<file path="src/rtl/cycle_block_cnt.sv">
// rtl/cycle_block_cnt.sv - block-cycle sequencer: in-block count, block pulse, sub-word select, case/epoch tracking
// Optional feature: define CYCLE_BLOCK_STALL_EN to add the stall input.
module cycle_block_cnt #(
    parameter int CPC            = 18,
    parameter int TRAINING_CASES = 10000,
    parameter int EPOCHS         = 10
) (
    input  logic                              clk,
    input  logic                              reset,
`ifdef CYCLE_BLOCK_STALL_EN
    input  logic                              stall,
`endif
    output logic [$clog2(CPC)-1:0]            count,
    output logic                              cycle_clk,
    output logic [$clog2(CPC-2)-1:0]          sel_network,
    output logic                              out_valid,
    output logic [$clog2(TRAINING_CASES)-1:0] case_idx,
    output logic [$clog2(EPOCHS+1)-1:0]       epoch,
    output logic                              done
);

    localparam int CW = $clog2(CPC);
    localparam int SW = $clog2(CPC-2);
    localparam int KW = $clog2(TRAINING_CASES);
    localparam int EW = $clog2(EPOCHS+1);

    localparam logic [CW-1:0] COUNT_LAST = CW'(CPC-1);
    localparam logic [CW-1:0] COUNT_PRE  = CW'(CPC-2);
    localparam logic [KW-1:0] CASE_LAST  = KW'(TRAINING_CASES-1);
    localparam logic [EW-1:0] EPOCH_LAST = EW'(EPOCHS-1);

    logic hold;
    logic advance;
    logic block_end;
    logic case_wrap;

`ifdef CYCLE_BLOCK_STALL_EN
    assign hold = stall;
`else
    assign hold = 1'b0;
`endif

    assign advance   = !done && !hold;
    assign block_end = advance && (count == COUNT_LAST);
    assign case_wrap = (case_idx == CASE_LAST);

    // The two leading counts of a block wrap to the top select values.
    assign sel_network = count[SW-1:0] - SW'(2);
    assign out_valid   = (count >= CW'(2));

    always_ff @(posedge clk or negedge reset) begin
        if (!reset) begin
            count     <= '0;
            cycle_clk <= 1'b0;
            case_idx  <= '0;
            epoch     <= '0;
            done      <= 1'b0;
        end else begin
            // Registered pulse: high on the edge that loads the last count.
            cycle_clk <= advance && (count == COUNT_PRE);
            if (advance) begin
                count <= (count == COUNT_LAST) ? '0 : count + 1'b1;
            end
            if (block_end) begin
                case_idx <= case_wrap ? '0 : case_idx + 1'b1;
                if (case_wrap) begin
                    epoch <= epoch + 1'b1;
                    if (epoch == EPOCH_LAST) begin
                        done <= 1'b1;
                    end
                end
            end
        end
    end

endmodule

</file>
<file path="config.mk">
export PLATFORM = ihp-sg13g2
export DESIGN_NAME = cycle_block_cnt
export DESIGN_NICKNAME = d
export VERILOG_FILES = /design/src/rtl/cycle_block_cnt.sv
export SDC_FILE = /design/constraint.sdc
export NUM_CORES = 1
export LEC_CHECK = 0
export ABC_CLOCK_PERIOD_IN_PS = 1000
export BUFFER_PORTS_ARGS = -buffer_cell sg13g2_buf_2
export CAP_MARGIN = 10
export CELL_PAD_IN_SITES_DETAIL_PLACEMENT = 1
export CELL_PAD_IN_SITES_GLOBAL_PLACEMENT = 2
export CORE_UTILIZATION = 32
export DETAILED_ROUTE_END_ITERATION = 16
export PLACE_DENSITY = 0.84
export SLEW_MARGIN = 20
export SYNTH_ARGS = -nofsm -noshare
export SYNTH_HDL_FRONTEND = slang
export SYNTH_SLANG_ARGS = --single-unit
</file>
<file path="constraint.sdc">
create_clock -name clk -period 1 [get_ports clk]
set_input_delay 0 -clock clk [delete_from_list [all_inputs] [get_ports clk]]
set_output_delay 0 -clock clk [all_outputs]
set_load 0.01 [all_outputs]
</file>
### Word-level counts from Yosys, hierarchy flattened

Index checks and enable logic that the tools add are counted.

| storage, ports and cells | value |
|---|---|
| logic and storage cells | 21 |
| bits of input ports | 2 |
| output and inout bits | 30 |
| flip-flop bits (word level) | 25 |

| cells by class | value |
|---|---|
| equality and inequality tests | 4 |
| $add $sub $neg | 4 |
| order comparisons | 1 |
| mux-type cells | 2 |
| reductions and logical operators | 5 |

Operators by type and width:

| operator | count |
|---|---|
| adder 14 x 1 -> 14 bit, second input constant | 1 |
| equality test 14 bit, second input constant | 1 |
| two-way mux 14 bit | 1 |
| equality test 5 bit, second input constant | 2 |
| adder 5 x 1 -> 5 bit, second input constant | 1 |
| >= comparator 5 x 2 -> 1 bit, second input constant | 1 |
| two-way mux 5 bit | 1 |
| adder 4 x 1 -> 4 bit, second input constant | 1 |
| equality test 4 bit, second input constant | 1 |
| subtractor 4 x 2 -> 4 bit, second input constant | 1 |
| AND reduction 3 bit | 1 |
| logical AND 1 bit | 2 |
| AND reduction 2 bit | 1 |
| logical NOT 1 bit | 1 |

### Depth between registers and ports, before layout

Gate-level depths: netlist of run 1.

| depth | value |
|---|---|
| word-level depth | 3 |
| gate-level depth with buffers | 6 |
| gate-level depth less buffers | 4 |

### Least setup slack after synthesis of run 1

Ideal clock, no wire load.

| timing | value |
|---|---|
| path kind | register to register |
| start point | register count[0] |
| end point | register case_idx[7] |
| path slack | -63 ps |
| setup time | 125 ps |
| stages on the path, launching flop included | 6 |
| arrival time | 939 ps |
| clock period less this slack | 1063 ps |
| path through | dfrbpq_1 > nor2b_2 > and4_2 > buf_8 > nand4_1 > xnor2_1 |

| on the way | value |
|---|---|
| word-level cells in the longest chain between the ends | 2 |

Ends and longest elaborated chain:

| what | line | RTL |
|---|---|---|
| from (decl) | 13 | `output logic [$clog2(CPC)-1:0] count,` |
| from (signal assigned) | 62 | `count <= (count == COUNT_LAST) ? '0 : count + 1'b1;` |
| equality test 5 bit | 44 | `assign block_end = advance && (count == COUNT_LAST);` |
| logical AND 1 bit | 44 |  |
| to (signal assigned) | 65 | `case_idx <= case_wrap ? '0 : case_idx + 1'b1;` |
| to (decl) | 17 | `output logic [$clog2(TRAINING_CASES)-1:0] case_idx,` |

Every way passes these cells.
A chain may end at the register's enable or synchronous reset.

### Final worst setup path of run 1

| timing | value |
|---|---|
| start point | register case_idx[6] |
| end point | register epoch[3] |

| on the way | value |
|---|---|
| word-level cells in the longest chain between the ends | 2 |

Ends and longest elaborated chain:

| what | line | RTL |
|---|---|---|
| equality test 14 bit | 45 | `assign case_wrap = (case_idx == CASE_LAST);` |
| AND reduction 2 bit (no line) | - |  |
| to (signal assigned) | 67 | `epoch <= epoch + 1'b1;` |
| to (decl) | 18 | `output logic [$clog2(EPOCHS+1)-1:0] epoch,` |

Every way passes these cells.

==> metrics.txt, run 1 <==
max incr delay on CP 0.20 ns; # nets final 202; initial antenna violation count 0; CP top delay family simple AND/OR/NAND/NOR gates; clk_skew 0.00412 ns; IO buf count 31; Pwr Total 1.78 mW; critical path class reg2reg; I/O pin cnt 32; Max FO, Critical Path 5; Pint 1.53 mW; net switching share of the total power 0.144; CTS sink cnt 25; sequential share of the synthesized area 0.522; RSZ-0062 raised after global routing yes; synth warn 1; Root Driver buf_4; via count 1,155; Layout area overhead 30.0%; layout cell share with drive strength beyond 1 0.328; Worst-Skew Late Latency 0.20 ns; H-tree Lvls 2; first-pass GRT wire length 8020 um; average wire per standard cell 25.2 um; Die Y 121 um; mean post-synth cell area 18.6 um^2; initial core utilization 0.332; vias in the first global route 1,246; pins over their fanout limit 0; fillcell total 502; post-synthesis cell type count 33; DRT Pass-1 Iters 4; Num CTS Buffers 5; Tcrit/Tclk final 1.01; Worst VDD drop 0.00702 V; drt total wl 5060 um; Hold Violations, Final 0; Final ANT Viol Nets 0; die area 14,600 um^2; Final Core Density 0.432; drt via density 5.75; Gate power share 0.010; status finished with violations; Slew Limit Fails 0; P_leak 248 nW; crit end category register; slack of the critical path -0.0121 ns; Worst path slowest cell dfrbpq_2; antenna cells 0; core area 7070 um^2; Seq cells post-synth 25; violated checks setup timing; Clock Path Buffers 2; grt ovf 0; die width 121 um; clock transition at the registers of the reported paths 0.05 ns; Core Rows 22; initial DRC count 65; DRC 0; synthesized area 2350 um^2; CP arrival 1.09 ns; max cap viols 0; Mapped Cells 126; CP Launch Type register; Relative slew margins 0.909; Period minus WS final 1.01 ns; CTS tree done; hpwl dp 3990 um; sequential share of power 0.744; Worst-Margin Slew 0.228 ns; power share of the clock group 0.246; CP required 1.07 ns; syn_nets 128; CP bufs+invs 1; ratio of total power to cell area 584 nW/um^2; final setup fails 1; maximum clock frequency 988 MHz; hold crit path type reg2reg; NetSw 0.257 mW; worst slack, placed -0.0185 ns; RePlAce Congestion 0.528; gr usage total 0.0504; Primary FF master, synth dfrbpq_1; n_taps 0; cell repeated most along the worst path nor4_2; crit-path cells nor4_2, nand4_1, buf_4, nor4_2, xnor2_1; largest net degree at the start of global routing 9
==> synth_stat cells (2+ instances only) <==
cell type	n	area, um^2
a22oi_1	4	43.4
and2_1	3	27.2
and3_1	3	38.1
buf_2	2	18.1
buf_4	2	29.0
buf_8	2	47.2
dfrbpq_1	25	1220
inv_1	8	43.5
nand2_1	7	50.8
nand2b_1	2	18.1
nand3_1	10	90.7
nand4_1	7	76.2
nor2b_1	3	27.2
nor2b_2	2	25.4
nor3_1	6	54.4
nor4_2	2	43.5
o21ai_1	5	45.4
or2_1	2	18.1
xnor2_1	15	218
xor2_1	3	43.5
==> placed cells by master, fill, tap and decap left out, types with 4 or more instances in the layout <==
master / n
nand3_1: 10
a22oi_1: 4
dfrbpq_2: 7
buf_2: 33
nand2_1: 7
buf_4: 7
inv_1: 11
dfrbpq_1: 18
buf_1: 36
xnor2_1: 15
o21ai_1: 5
nor3_2: 6
nand4_1: 7
==> kinds of logic (layout without fill, tap and decap cells) <==
logic type	count (synthesis)	after routing	share of synthesized area
muxes	1	1	0.00773
buffers and inverters	15	90	0.0618
AOI/OAI and AO/OA	12	12	0.0533
and+or+nand+nor	55	55	0.244
DFF	25	25	0.522
xor gates and xnor gates	18	18	0.111
==> timing repair <==
action,CTS,global route
hold endpoints to repair,2,0
pin swaps,3,16
endpoints found under the setup margin,6,16
setup buffers,2,5
gates resized for setup,2,17
hold buffers,1,0
cloned,0,0
==> sequential cells by signal (all words and copies together), names as in the netlist <==
name       cells
epoch          4
done           1
case_idx      14
cycle_clk      1
count          5
==> per-stage QoR <==
| stage | instance area [um^2] | hold slack (ns) | setup TNS, ns | std cells |
|---|---|---|---|---|
| after floorplan | 2350 | 0.0970 | -0.000508 | 126 |
| after global placement | 2820 | 0.201 | 0 | 185 |
| after detailed placement | 2820 | 0.209 | -0.0321 | 185 |
| after CTS | 2940 | 0.305 | -0.00372 | 196 |
| after global routing | 3050 | 0.335 | -0.325 | 201 |
| final | 3050 | 0.310 | -0.0121 | 201 |
==> power groups by stage <==
stage          registers (mW)  logic, mW  clock network, mW
2_1_floorplan            1.35  0.0000151                  0
6_report                 1.33     0.0186              0.438
3_5_place_dp             1.35     0.0170                  0
3_3_place_gp             1.35     0.0159                  0
5_1_grt                  1.32     0.0206              0.485
4_1_cts                  1.33     0.0193              0.451
==> routing by layer <==
metal   vias up  wire length (um)  GRT usage
Metal2      526              2880      0.133
Metal3       20              2110     0.0757
Metal4        0                70   0.000328
Metal1      609                 -          -
Metal5        -                 0          0
==> cell type report <==
type | instances | area [um^2] | share of cell area
inverters | 8 | 43.5 | 0.0143
multi-input cells | 86 | 1030 | 0.337
flip-flops and latches | 25 | 1240 | 0.405
repair buffers | 74 | 653 | 0.214
clock inverters | 3 | 16.3 | 0.00535
clock buffers | 5 | 72.6 | 0.0238
==> final timing paths <==
| kind | start | endpoint | slack, ns | cells after the start |
|---|---|---|---|---|
| max | case_idx[6] | epoch[3] | -0.01 | 5 |
| min reg2reg | case_idx[10] | case_idx[10] | 0.31 | 2 |
| min | case_idx[10] | case_idx[10] | 0.31 | 2 |
| min in group asynchronous | reset | count[4] | 0.36 | 2 |
| max in group asynchronous | reset | case_idx[9] | 0.34 | 3 |
| max reg2reg | case_idx[6] | epoch[3] | -0.01 | 5 |
==> tightest hold or removal path, cell delays in order, from the launching register on <==
cell      delay, ns
dfrbpq_2       0.20
inv_1          0.03
a22oi_1        0.05
(Power assumes the default switching activity.)
==> run 2: changes to the inputs <==
--- a/config.mk
+++ b/config.mk
@@ -5,7 +5,7 @@
 export SDC_FILE = /design/constraint.sdc
 export NUM_CORES = 1
 export LEC_CHECK = 0
-export ABC_CLOCK_PERIOD_IN_PS = 1000
+export ABC_CLOCK_PERIOD_IN_PS = 850
 export BUFFER_PORTS_ARGS = -buffer_cell sg13g2_buf_2
 export CAP_MARGIN = 10
 export CELL_PAD_IN_SITES_DETAIL_PLACEMENT = 1
==> constraint.sdc (replaced) <==
create_clock -name clk -period 0.85 [get_ports clk]
set_input_delay 0 -clock clk [delete_from_list [all_inputs] [get_ports clk]]
set_output_delay 0 -clock clk [all_outputs]
set_load 0.01 [all_outputs]
==> metrics.txt, run 2 (same netlist as run 1, synthesis figures left out) <==
status finished with violations (unchanged); violated checks setup timing (unchanged); initial antenna violation count 0 (unchanged); DRT Pass-1 Iters 4 (unchanged); maximum clock frequency 983 MHz (was 988 MHz); RePlAce Congestion 0.456 (was 0.528); CP Launch Type register (unchanged); via count 1,224 (was 1,155); I/O pin cnt 32 (unchanged); Post-Place Cells 200 (was 185); initial core utilization 0.332 (unchanged); Layout area overhead 39.3% (was 30.0%); Metal2 WL 3370 um (was 2880 um); first-pass GRT wire length 8550 um (was 8020 um); # nets final 221 (was 202); Final ANT Viol Nets 0 (unchanged); slack of the critical path -0.167 ns (was -0.0121 ns); sequential share of power 0.750 (was 0.744); P_leak 236 nW (was 248 nW); power share of the clock group 0.240 (was 0.246); Min Hold Slack 0.307 ns (was 0.310 ns); n_taps 0 (unchanged); clock transition at the registers of the reported paths 0.05 ns (about the same); Num CTS Buffers 5 (unchanged); DR top layer Metal4 (unchanged); Pwr Total 2.08 mW (was 1.78 mW); crit end category register (unchanged); Final Core Density 0.463 (was 0.432); CP arrival 1.09 ns (about the same); Hold Violations, Final 0 (unchanged); largest net degree at the start of global routing 9 (unchanged); Die Y 121 um (unchanged); fin cells 220 (was 201); CTS tree done (unchanged); die area 14,600 um^2 (unchanged); Setup TNS Final -2.20 ns (was -0.0121 ns); Tcrit/Tclk final 1.20 (was 1.01); RSZ-0062 raised after global routing yes (unchanged); antenna cells 0 (unchanged); net switching share of the total power 0.138 (was 0.144); IO buf count 31 (unchanged); gr usage total 0.0525 (was 0.0504); Worst VDD drop 0.00391 V (was 0.00702 V); max reg flops 14 (unchanged); hold crit path type reg2reg (unchanged); worst slack, placed -0.147 ns (was -0.0185 ns); Core Rows 22 (unchanged); Max FO, Critical Path 6 (was 5); most common cell after layout, fill and taps aside buf_1 (unchanged); CTS sink cnt 25 (unchanged); NetSw 0.287 mW (was 0.257 mW); hpwl dp 4250 um (was 3990 um); Gate power share 0.011 (was 0.010); Period minus WS final 1.02 ns (was 1.01 ns); pins over their fanout limit 0 (unchanged); WL Metal4 39 um (was 70 um); Top reg by flops case_idx (unchanged); initial DRC count 44 (was 65); Slew Limit Fails 0 (unchanged); CP required 0.92 ns (was 1.07 ns); biggest regs case_idx x14, count x5, epoch x4 (unchanged); routed wl Metal3 1960 um (was 2110 um); Clock Path Buffers 2 (unchanged); core area 7070 um^2 (unchanged); critical path class reg2reg (unchanged); clk_skew 0.00335 ns (was 0.00412 ns); max cap viols 0 (unchanged); drt total wl 5370 um (was 5060 um); grt ovf 0 (unchanged); most frequent cells in the layout buf_1, buf_2, xnor2_1 (was buf_1, buf_2, dfrbpq_1); H-tree Lvls 2 (unchanged); Worst-Margin Slew 0.235 ns (was 0.228 ns); placed cell area 2970 um^2 (was 2820 um^2); ratio of total power to cell area 637 nW/um^2 (was 584 nW/um^2); die width 121 um (unchanged); final setup fails 17 (was 1); Pint 1.80 mW (was 1.53 mW); layout cell share with drive strength beyond 1 0.355 (was 0.328); drt via density 5.56 (was 5.75); Relative slew margins 0.906 (was 0.909); average wire per standard cell 24.4 um (was 25.2 um); Post-Layout Inst Area 3270 um^2 (was 3050 um^2); Root Driver buf_4 (unchanged); DRC 0 (unchanged); Worst-Skew Late Latency 0.20 ns (about the same); vias in the first global route 1,332 (was 1,246)
run 2: changes by cell type in the layout (fill, tap and decap cells not counted), sizes merged:
cell / change
buf: +19
run 2: layer usage:
metal,up-vias,GRT usage
Metal5,-,0
Metal4,0,0
Metal3,12,0.0701
Metal2,567,0.150
Metal1,645,-
run 2: repair_timing:
item	in CTS	in global routing
resized for setup	15	7
endpoints found under the hold margin	2	0
pin swaps	9	10
hold buffers	1	0
setup buffers	8	8
setup endpoints to repair	20	24
run 2: cell type report:
| type | count | area (um^2) |
|---|---|---|
| fill | 492 | 3790 |
| sequential | 25 | 1240 |
| multi-input combinational | 86 | 1030 |
| timing repair buffer | 93 | 865 |
| clock buffer | 5 | 72.6 |
| inverter | 8 | 43.5 |
| clock inverter | 3 | 16.3 |
run 2: worst max-delay path, cell delays in order, from the launching register on:
cell	delay (ns)
dfrbpq_2	0.19
nor2b_2	0.12
nand4_1	0.16
buf_4	0.14
nor4_2	0.16
xnor2_1	0.12
run 2: final timing paths:
| kind | from | slack [ns] | depth (start not counted) | endpoint |
|---|---|---|---|---|
| max | count[4] | -0.17 | 5 | epoch[3] |
| min | epoch[0] | 0.31 | 1 | epoch[0] |
| max reg2reg | count[4] | -0.17 | 5 | epoch[3] |
| min reg2reg | epoch[0] | 0.31 | 1 | epoch[0] |
| max in group asynchronous | reset | 0.19 | 3 | case_idx[5] |
| min in group asynchronous | reset | 0.36 | 2 | case_idx[11] |
run 2: power by group through the flow:
stage,clock network (mW),registers (mW),logic (mW)
final,0.499,1.56,0.0223
after floorplan,0,1.59,0.0000156
after detailed placement,0,1.58,0.0199
after global routing,0.560,1.56,0.0254
after CTS,0.515,1.56,0.0230
after global placement,0,1.58,0.0195
==> run 3: changes to the inputs <==
--- a/config.mk
+++ b/config.mk
@@ -17,3 +17,4 @@
 export SYNTH_ARGS = -nofsm -noshare
 export SYNTH_HDL_FRONTEND = slang
 export SYNTH_SLANG_ARGS = --single-unit
+export TNS_END_PERCENT = 50
==> metrics.txt, run 3 (same netlist as run 1, synthesis figures left out) <==
Worst-Margin Slew 0.217 ns (was 0.235 ns); Clock Path Buffers 2 (unchanged); Relative slew margins 0.913 (was 0.906); area occupied by registers 1250 um^2 (was 1240 um^2); drt total wl 5530 um (was 5370 um); Top reg by flops case_idx (unchanged); drt via density 5.77 (was 5.56); via count 1,194 (was 1,224); ratio of total power to cell area 661 nW/um^2 (was 637 nW/um^2); vias in the first global route 1,273 (was 1,332); Max FO, Critical Path 8 (was 6); pins over their fanout limit 0 (unchanged); die width 121 um (unchanged); power share of the clock group 0.241 (was 0.240); Setup TNS Final -1.67 ns (was -2.20 ns); Period minus WS final 0.973 ns (was 1.02 ns); Worst-Skew Late Latency 0.20 ns (about the same); gr usage total 0.0555 (was 0.0525); most common cell after layout, fill and taps aside buf_2 (was buf_1); RSZ-0062 raised after global routing yes (unchanged); multi-input logic area 1030 um^2 (about the same); clk_skew 0.00328 ns (was 0.00335 ns); max reg flops 14 (unchanged); Root Driver buf_4 (unchanged); H-tree Lvls 2 (unchanged); CP arrival 1.05 ns (was 1.09 ns); initial antenna violation count 0 (unchanged); antenna cells 0 (unchanged); crit end category register (unchanged); initial core utilization 0.332 (unchanged); DRC 0 (unchanged); Pwr Total 2.09 mW (was 2.08 mW); sequential share of power 0.749 (was 0.750); CP required 0.93 ns (was 0.92 ns); Worst VDD drop 0.00467 V (was 0.00391 V); Die Y 121 um (unchanged); core area 7070 um^2 (unchanged); IO buf count 31 (unchanged); n_taps 0 (unchanged); # nets final 208 (was 221); biggest regs case_idx x14, count x5, epoch x4 (unchanged); cts hold-fix bufs 0 (was 1); max incr delay on CP 0.24 ns (was 0.19 ns); Gate power share 0.010 (was 0.011); Hold Violations, Final 0 (unchanged); layout cell share with drive strength beyond 1 0.411 (was 0.355); hold crit path type in2async (was reg2reg); first-pass GRT wire length 8660 um (was 8550 um); crit-path cells nor2_2, and4_2, buf_8, nand3_1, xnor2_1 (was nor2b_2, nand4_1, buf_4, nor4_2, xnor2_1); final setup fails 20 (was 17); Slew Limit Fails 0 (unchanged); most frequent cells in the layout buf_2, buf_1, xnor2_1 (was buf_1, buf_2, xnor2_1); status finished with violations (unchanged); slack of the critical path -0.123 ns (was -0.167 ns); CP bufs+invs 1 (unchanged); fillcell total 505 (was 492); Tcrit/Tclk final 1.14 (was 1.20); average wire per standard cell 26.7 um (was 24.4 um); RePlAce Congestion 0.510 (was 0.456); CP top delay family simple AND/OR/NAND/NOR gates (unchanged); CTS sink cnt 25 (unchanged); Layout area overhead 34.4% (was 39.3%); critical path class reg2reg (unchanged); net switching share of the total power 0.139 (was 0.138); largest net degree at the start of global routing 9 (unchanged); CP Launch Type register (unchanged); Core Rows 22 (unchanged); I/O pin cnt 32 (unchanged); maximum clock frequency 1030 MHz (was 983 MHz); Pint 1.80 mW (about the same); die area 14,600 um^2 (unchanged); violated checks setup timing (unchanged); Num CTS Buffers 5 (unchanged); DRT Pass-1 Iters 4 (unchanged); Worst path slowest cell and4_2 (was dfrbpq_2); grt ovf 0 (unchanged); hpwl dp 4290 um (was 4250 um); CTS tree done (unchanged); NetSw 0.291 mW (was 0.287 mW); P_leak 242 nW (was 236 nW); max cap viols 0 (unchanged); initial DRC count 44 (unchanged); Final ANT Viol Nets 0 (unchanged); clock transition at the registers of the reported paths 0.05 ns (about the same)
## run 3: changes by cell type in the layout (fill, tap and decap cells not counted), moves of 2 or more
| cell | change |
|---|---|
| buf_2 | +4 |
| nor2b_2 | +3 |
| buf_1 | -15 |
| buf_8 | -2 |
| nor2b_1 | -3 |
## run 3: layer usage
metal	vias up	GRT usage	routed length, um
Metal1	621	-	-
Metal2	569	0.149	3240
Metal3	4	0.0812	2270
Metal4	0	0	21
Metal5	-	0	0
## run 3: metrics by stage
stage                     hold WS (ns)  worst slack [ns]  cells  utilization  cell area, um^2
after floorplan                 0.0970            -0.124    126            -             2380
after global placement           0.236           -0.0858    193        0.411             2900
after detailed placement         0.237            -0.107    193        0.411             2900
after CTS                       0.0216            -0.112    206        0.441             3120
after global routing            0.0106            -0.180    207        0.447             3160
final                           0.0198            -0.123    207        0.447             3160
## run 3: final timing paths
check	from	depth (start not counted)	to	slack (ns)
max	count[1]	5	case_idx[11]	-0.12
min	reset	1	case_idx[3]	0.02
min in group clk	epoch[1]	1	epoch[1]	0.32
max in group asynchronous	reset	2	epoch[2]	0.54
min reg2reg	epoch[1]	1	epoch[1]	0.32
max reg2reg	count[1]	5	case_idx[11]	-0.12
## run 3: final cells by class
cell class,count,share of cell area
timing repair buffer,80,0.236
multi-input combinational,86,0.327
sequential,25,0.395
inverter,8,0.0138
clock inverter,3,0.00518
clock buffer,5,0.0230
## run 3: what timing repair did
action	CTS	global route
pin swaps	12	11
gates cloned	0	0
setup endpoints to repair	21	25
resized for setup	17	12
setup buffers	5	2
## run 3: power by group through the flow
| stage | sequential, mW | clock, mW | combinational (mW) |
|---|---|---|---|
| floorplan | 1.59 | 0 | 0.0000155 |
| global placement | 1.58 | 0 | 0.0201 |
| detailed placement | 1.58 | 0 | 0.0209 |
| CTS | 1.56 | 0.523 | 0.0210 |
| global route | 1.56 | 0.570 | 0.0222 |
| finish | 1.56 | 0.503 | 0.0202 |
